$ cat config.mk
export PLATFORM = ihp-sg13g2
export DESIGN_NAME = imem_arbiter
export DESIGN_NICKNAME = d
export VERILOG_FILES = /design/src/rtl/imem_arbiter_pkg.sv /design/src/rtl/imem_arb_prio.sv /design/src/rtl/imem_arbiter.sv
export SDC_FILE = /design/constraint.sdc
export NUM_CORES = 1
export LEC_CHECK = 0
export ABC_AREA = 1
export BUFFER_PORTS_ARGS = -buffer_cell sg13g2_buf_1
export CAP_MARGIN = 20
export CORE_MARGIN = 17
export CORE_UTILIZATION = 50
export CTS_CLUSTER_SIZE = 8
export DETAILED_ROUTE_END_ITERATION = 6
export MAX_ROUTING_LAYER = Metal4
export PLACE_DENSITY_LB_ADDON = 0.25
export SLEW_MARGIN = 5
export SYNTH_ARGS = -nofsm -noshare
export SYNTH_HDL_FRONTEND = slang
export SYNTH_HIERARCHICAL = 1
export SYNTH_SLANG_ARGS = --single-unit
$ cat constraint.sdc
create_clock -name clk -period 1.35 [get_ports clk]
set_input_delay 0.2025 -clock clk [delete_from_list [all_inputs] [get_ports clk]]
set_output_delay 0.2025 -clock clk [all_outputs]
set_load 0.01 [all_outputs]
$ cat src/rtl/imem_arbiter_pkg.sv
// Shared types, defaults and helpers for the instruction-memory arbiter.
package imem_arbiter_pkg;

  typedef enum logic {
    StIdle,
    StIssue
  } state_t;

  typedef enum logic {
    OwnF,
    OwnD
  } owner_t;

  localparam int unsigned StarveMaxDefault = 4;
  localparam int unsigned StarveCntW       = 4;

  function automatic logic [StarveCntW-1:0] sat_inc(input logic [StarveCntW-1:0] v,
                                                     input logic [StarveCntW-1:0] lim);
    return (v >= lim) ? lim : v + 1'b1;
  endfunction

endpackage

$ cat src/rtl/imem_arb_prio.sv
// Fixed fetch priority with a starvation counter that eventually forces a debug win.
module imem_arb_prio
  import imem_arbiter_pkg::*;
#(
  parameter int unsigned STARVE_MAX = StarveMaxDefault
) (
  input  logic clk,
  input  logic rst_n,
  input  logic f_req,
  input  logic d_req,
  input  logic f_flush,
  input  logic window,
  output logic f_sel,
  output logic d_sel
);

  localparam logic [StarveCntW-1:0] Lim = StarveCntW'(STARVE_MAX);

  logic [StarveCntW-1:0] starve_cnt_q, starve_cnt_d;
  logic                  starved;

  always_comb begin
    starved = (starve_cnt_q == Lim);
    d_sel   = window & d_req & (~f_req | f_flush | starved);
    f_sel   = window & ~d_sel & f_req & ~f_flush;
  end

  // Counts fetch wins only while debug is actually waiting.
  always_comb begin
    starve_cnt_d = starve_cnt_q;
    if (d_sel || !d_req) begin
      starve_cnt_d = '0;
    end else if (f_sel) begin
      starve_cnt_d = sat_inc(starve_cnt_q, Lim);
    end
  end

  always_ff @(posedge clk or negedge rst_n) begin
    if (!rst_n) begin
      starve_cnt_q <= '0;
    end else begin
      starve_cnt_q <= starve_cnt_d;
    end
  end

endmodule

$ cat src/rtl/imem_arbiter.sv
// Shares the single-ported instruction memory between fetch and debug read ports,
// one access in flight, with responses returned as one-cycle valid pulses.
module imem_arbiter
  import imem_arbiter_pkg::*;
#(
  parameter int unsigned ADDR_W     = 32,
  parameter int unsigned DATA_W     = 32,
  parameter int unsigned STARVE_MAX = StarveMaxDefault
) (
  input  logic              clk,
  input  logic              rst_n,
  input  logic              f_req,
  input  logic [ADDR_W-1:0] f_addr,
  input  logic              f_flush,
  output logic              f_gnt,
  output logic              f_rvalid,
  output logic [DATA_W-1:0] f_rdata,
  input  logic              d_req,
  input  logic [ADDR_W-1:0] d_addr,
  output logic              d_gnt,
  output logic              d_rvalid,
  output logic [DATA_W-1:0] d_rdata,
  output logic [ADDR_W-1:0] mem_addr,
  output logic              mem_rd_en,
  input  logic [DATA_W-1:0] mem_instr,
  input  logic              mem_ready,
  output logic              busy
);

  state_t            state_q, state_d;
  owner_t            owner_q, owner_d;
  logic [ADDR_W-1:0] addr_q, addr_d;
  logic              kill_q, kill_d;
  logic              f_rvalid_q, f_rvalid_d;
  logic              d_rvalid_q, d_rvalid_d;
  logic [DATA_W-1:0] f_rdata_q, f_rdata_d;
  logic [DATA_W-1:0] d_rdata_q, d_rdata_d;
  logic              window, done, grant;
  logic              f_sel, d_sel;

  // ready is only meaningful while an access is outstanding.
  assign done   = (state_q == StIssue) & mem_ready;
  assign window = (state_q == StIdle) | done;

  imem_arb_prio #(
    .STARVE_MAX (STARVE_MAX)
  ) u_prio (
    .clk     (clk),
    .rst_n   (rst_n),
    .f_req   (f_req),
    .d_req   (d_req),
    .f_flush (f_flush),
    .window  (window),
    .f_sel   (f_sel),
    .d_sel   (d_sel)
  );

  assign f_gnt = f_sel & rst_n;
  assign d_gnt = d_sel & rst_n;
  assign grant = f_gnt | d_gnt;

  always_ff @(posedge clk or negedge rst_n) begin
    if (!rst_n) begin
      state_q <= StIdle;
    end else begin
      state_q <= state_d;
    end
  end

  always_comb begin
    state_d = state_q;
    case (state_q)
      StIdle:  if (grant) state_d = StIssue;
      StIssue: if (mem_ready && !grant) state_d = StIdle;
      default: state_d = StIdle;
    endcase
  end

  always_comb begin
    mem_rd_en = (state_q == StIssue);
    busy      = (state_q == StIssue);
    mem_addr  = addr_q;
    f_rvalid  = f_rvalid_q;
    d_rvalid  = d_rvalid_q;
    f_rdata   = f_rdata_q;
    d_rdata   = d_rdata_q;
  end

  always_comb begin
    addr_d     = addr_q;
    owner_d    = owner_q;
    kill_d     = kill_q;
    f_rvalid_d = 1'b0;
    d_rvalid_d = 1'b0;
    f_rdata_d  = f_rdata_q;
    d_rdata_d  = d_rdata_q;

    if (done) begin
      if (owner_q == OwnF) begin
        // A flush now or at any point since the grant drops the fetch response.
        if (!kill_q && !f_flush) begin
          f_rvalid_d = 1'b1;
          f_rdata_d  = mem_instr;
        end
      end else begin
        d_rvalid_d = 1'b1;
        d_rdata_d  = mem_instr;
      end
    end

    if ((state_q == StIssue) && (owner_q == OwnF) && f_flush) begin
      kill_d = 1'b1;
    end

    if (grant) begin
      addr_d  = d_gnt ? d_addr : f_addr;
      owner_d = d_gnt ? OwnD : OwnF;
      kill_d  = 1'b0;
    end
  end

  always_ff @(posedge clk or negedge rst_n) begin
    if (!rst_n) begin
      addr_q     <= '0;
      owner_q    <= OwnF;
      kill_q     <= 1'b0;
      f_rvalid_q <= 1'b0;
      d_rvalid_q <= 1'b0;
      f_rdata_q  <= '0;
      d_rdata_q  <= '0;
    end else begin
      addr_q     <= addr_d;
      owner_q    <= owner_d;
      kill_q     <= kill_d;
      f_rvalid_q <= f_rvalid_d;
      d_rvalid_q <= d_rvalid_d;
      f_rdata_q  <= f_rdata_d;
      d_rdata_q  <= d_rdata_d;
    end
  end

  // Structural invariants of the arbiter.
  gnt_onehot: assert property (@(posedge clk) disable iff (!rst_n) !(f_gnt && d_gnt));
  rvalid_onehot: assert property (@(posedge clk) disable iff (!rst_n) !(f_rvalid && d_rvalid));
  wait_stable: assert property (@(posedge clk) disable iff (!rst_n)
                                (busy && !mem_ready) |=> (busy && $stable(mem_addr)));

endmodule

==> results_dict.tcl <==
set metrics [dict create \
    status "complete, but fails checks" \
    violations "fanout limit, setup timing" \
    cts_htree_levels 4 \
    core_sq_um 17100 \
    hold_violations 0 \
    fill_cells 858 \
    rsz0062_at_grt "yes" \
    hold_buffers 0 \
    cts_num_sinks 104 \
    r2r_end "mem_addr[6]" \
    timing.slew.headroom_pct 89.3 \
    antenna_cells 0 \
    die-height_microns 167 \
    taps 0 \
    netlist_area_sq_um 8890 \
    start_util_pct 52.0 \
    whs_ps 42.9 \
    clk_latency_ps 340 \
    numCtsBuffers 17 \
    wl_per_cell_microns 23.6 \
    final_area_sq_um 11600 \
    synthesis.nets 702 \
    finalCritPeriodShare_pct 102 \
    cp.required_ps 1150 \
    clock_path_buffers 2 \
    drv_fanout 1 \
    grt_start_max_net_pins 17 \
    grtUsageTotal_pct 14.1 \
    syn_inst 600 \
    endpoint "d_gnt" \
    end_kind "output port" \
    period_minus_slack_ps 1380 \
    ant_nets 0 \
    arrival_ps 1180 \
    ff2ff_setup_slack_ps -20 \
    syn_to_final_growth_pct 31.1 \
    yosys.area.top_type "dfrbpq_1" \
    ys_seq_area_share_pct 57.3 \
    grt_pass1_wl_mm 32.4 \
    finalSetupViolations 4 \
    wl_metal2_mm 10.8 \
    vias 4665 \
    placed_cell_area_sq_um 10700 \
    max_freq_mhz 723 \
    r2r_cells 12 \
    clock_skew_ps 3.61 \
    antenna_found_initial 0 \
    layout.nets 987 \
    dp_slack_ps -4.02 \
    mostFrequentLayoutCells "buf_1 (266), nand2_1 (195), inv_1 (110)" \
    root_buffer "buf_4" \
    clk_transition_reported_paths_ps 40 \
    leakage_nw 410 \
    reg2reg_from "u_prio/starve_cnt_q[1]" \
    grt_overflow 0 \
    netlist_top_cells_area "dfrbpq_1 (57%), nand2_1 (17%), nand3_1 (9.9%), inv_1 (6.4%), o21ai_1 (3.4%)" \
    crit_fanout 3 \
    mostFrequentLayoutCell "buf_1" \
    io_buffers 203 \
    hold_path_class "input port to flip-flop" \
    post-synth-top-area-fraction_pct 57.3 \
    io_pins 204 \
    vias_per_cell 5.24 \
    hpwl_mm 16.9 \
    wl_metal3_mm 9.56 \
    routed_wl_mm 21.0 \
    fin_tns_setup_ps -74.5 \
    finalWorstSetupSlack_ps -33.7 \
    power_density_nw_per_um2 780 \
    vdd_drop_max_mv 12.6 \
    cts_tree "built" \
    hold_path_depth 3 \
    synth_area_per_cell_sq_um 14.8 \
    yosysWarnings 4 \
    synth-seq-cells 104 \
    drive_above_1_share_pct 8.64 \
    critPathLaunch "u_prio/starve_cnt_q[1]" \
    place.gp.congestion 0.770 \
    max_cap_viol_count 0 \
    synthDistinctLibCells 19 \
    power_mw 9.09 \
    std_cell_rows 34 \
    die_w_microns 167 \
    ys.flop_type "dfrbpq_1" \
    grt_pass1_vias 4900 \
    slew_violations 0 \
    startpoint_type "flip-flop" \
    route.top_layer_used "Metal4" \
    worst_slew_pin_slew_ps 269 \
    drc_errors 0 \
    first_pass_iters 4 \
    drt_iter0_markers 206 \
    route.metal4.wl_microns 624 \
    critical_path_class "flip-flop to output port" \
    die_area_sq_um 28000 \
]
==> flip-flops by register name, indices dropped and copies added, names as in the netlist, 3 cells and up <==
name and flops:
u_prio/starve_cnt_q 3, d_rdata 32, mem_addr 32, f_rdata 32
==> synth_stat cells (2+ instances only) <==
library cell	number
buf_1	15
buf_2	15
buf_4	7
dfrbpq_1	104
inv_1	104
nand2_1	204
nand2_2	2
nand3_1	97
nand4_1	3
nor2_1	6
nor3_1	3
o21ai_1	33
==> how the worst min path moves through the flow <==
stage	start	endpoint
floorplan	kill_q	kill_q
global placement	f_rdata[12]	f_rdata[12]
detailed placement	f_rdata[1]	f_rdata[1]
CTS	mem_instr[20]	f_rdata[20]
global route	mem_instr[28]	f_rdata[28]
finish	mem_instr[1]	f_rdata[1]
==> critical path, stage by stage, from the launching register on <==
cell and delay [ps]:
dfrbpq_2 200, nor2_2 90, a21oi_2 90, buf_1 90, nor3_2 100, nand2_2 90, buf_8 100, inv_4 30
buf_8 60
==> cells by family after synthesis <==
logic type,Yosys count,share of synthesized area [%]
buffers and inverters,143,10.7
DFF,104,57.3
AOI/OAI and AO/OA,35,3.63
and+or+nand+nor,318,28.4
==> final cells by class <==
type                            instances  area [sq um]  share of cell area (%)
Sequential cell                       104          5100                    43.8
Multi-Input combinational cell        353          2890                    24.8
Timing Repair Buffer                  304          2630                    22.6
Inverter                              105           591                    5.08
Clock buffer                           17           392                    3.37
Clock inverter                          8          43.5                   0.374
==> through the flow <==
step / instances / utilization, %
final: 891 / 68.1
after global routing: 891 / 68.1
after CTS: 886 / 66.3
after detailed placement: 845 / 62.8
after global placement: 845 / 62.8
after floorplan: 600 / -
==> metal layers <==
metal	track usage [%]	vias up
Metal4	0.746	0
Metal3	16.2	89
Metal1	-	2500
Metal2	24.6	2076
Metal5	-	-
==> where the power goes <==
| part | internal, mW | total (mW) | switching, mW |
|---|---|---|---|
| registers | 5.39 | 5.72 | 0.332 |
| logic | 0.725 | 1.70 | 0.974 |
| clock network | 0.913 | 1.67 | 0.753 |
==> repair_timing <==
action | in CTS | in global routing
pin swaps | 2 | 8
gates resized for setup | 7 | 41
setup buffers | 16 | 11
endpoints found under the setup margin | 10 | 37
Note: power is estimated with default switching activity, not from simulation.
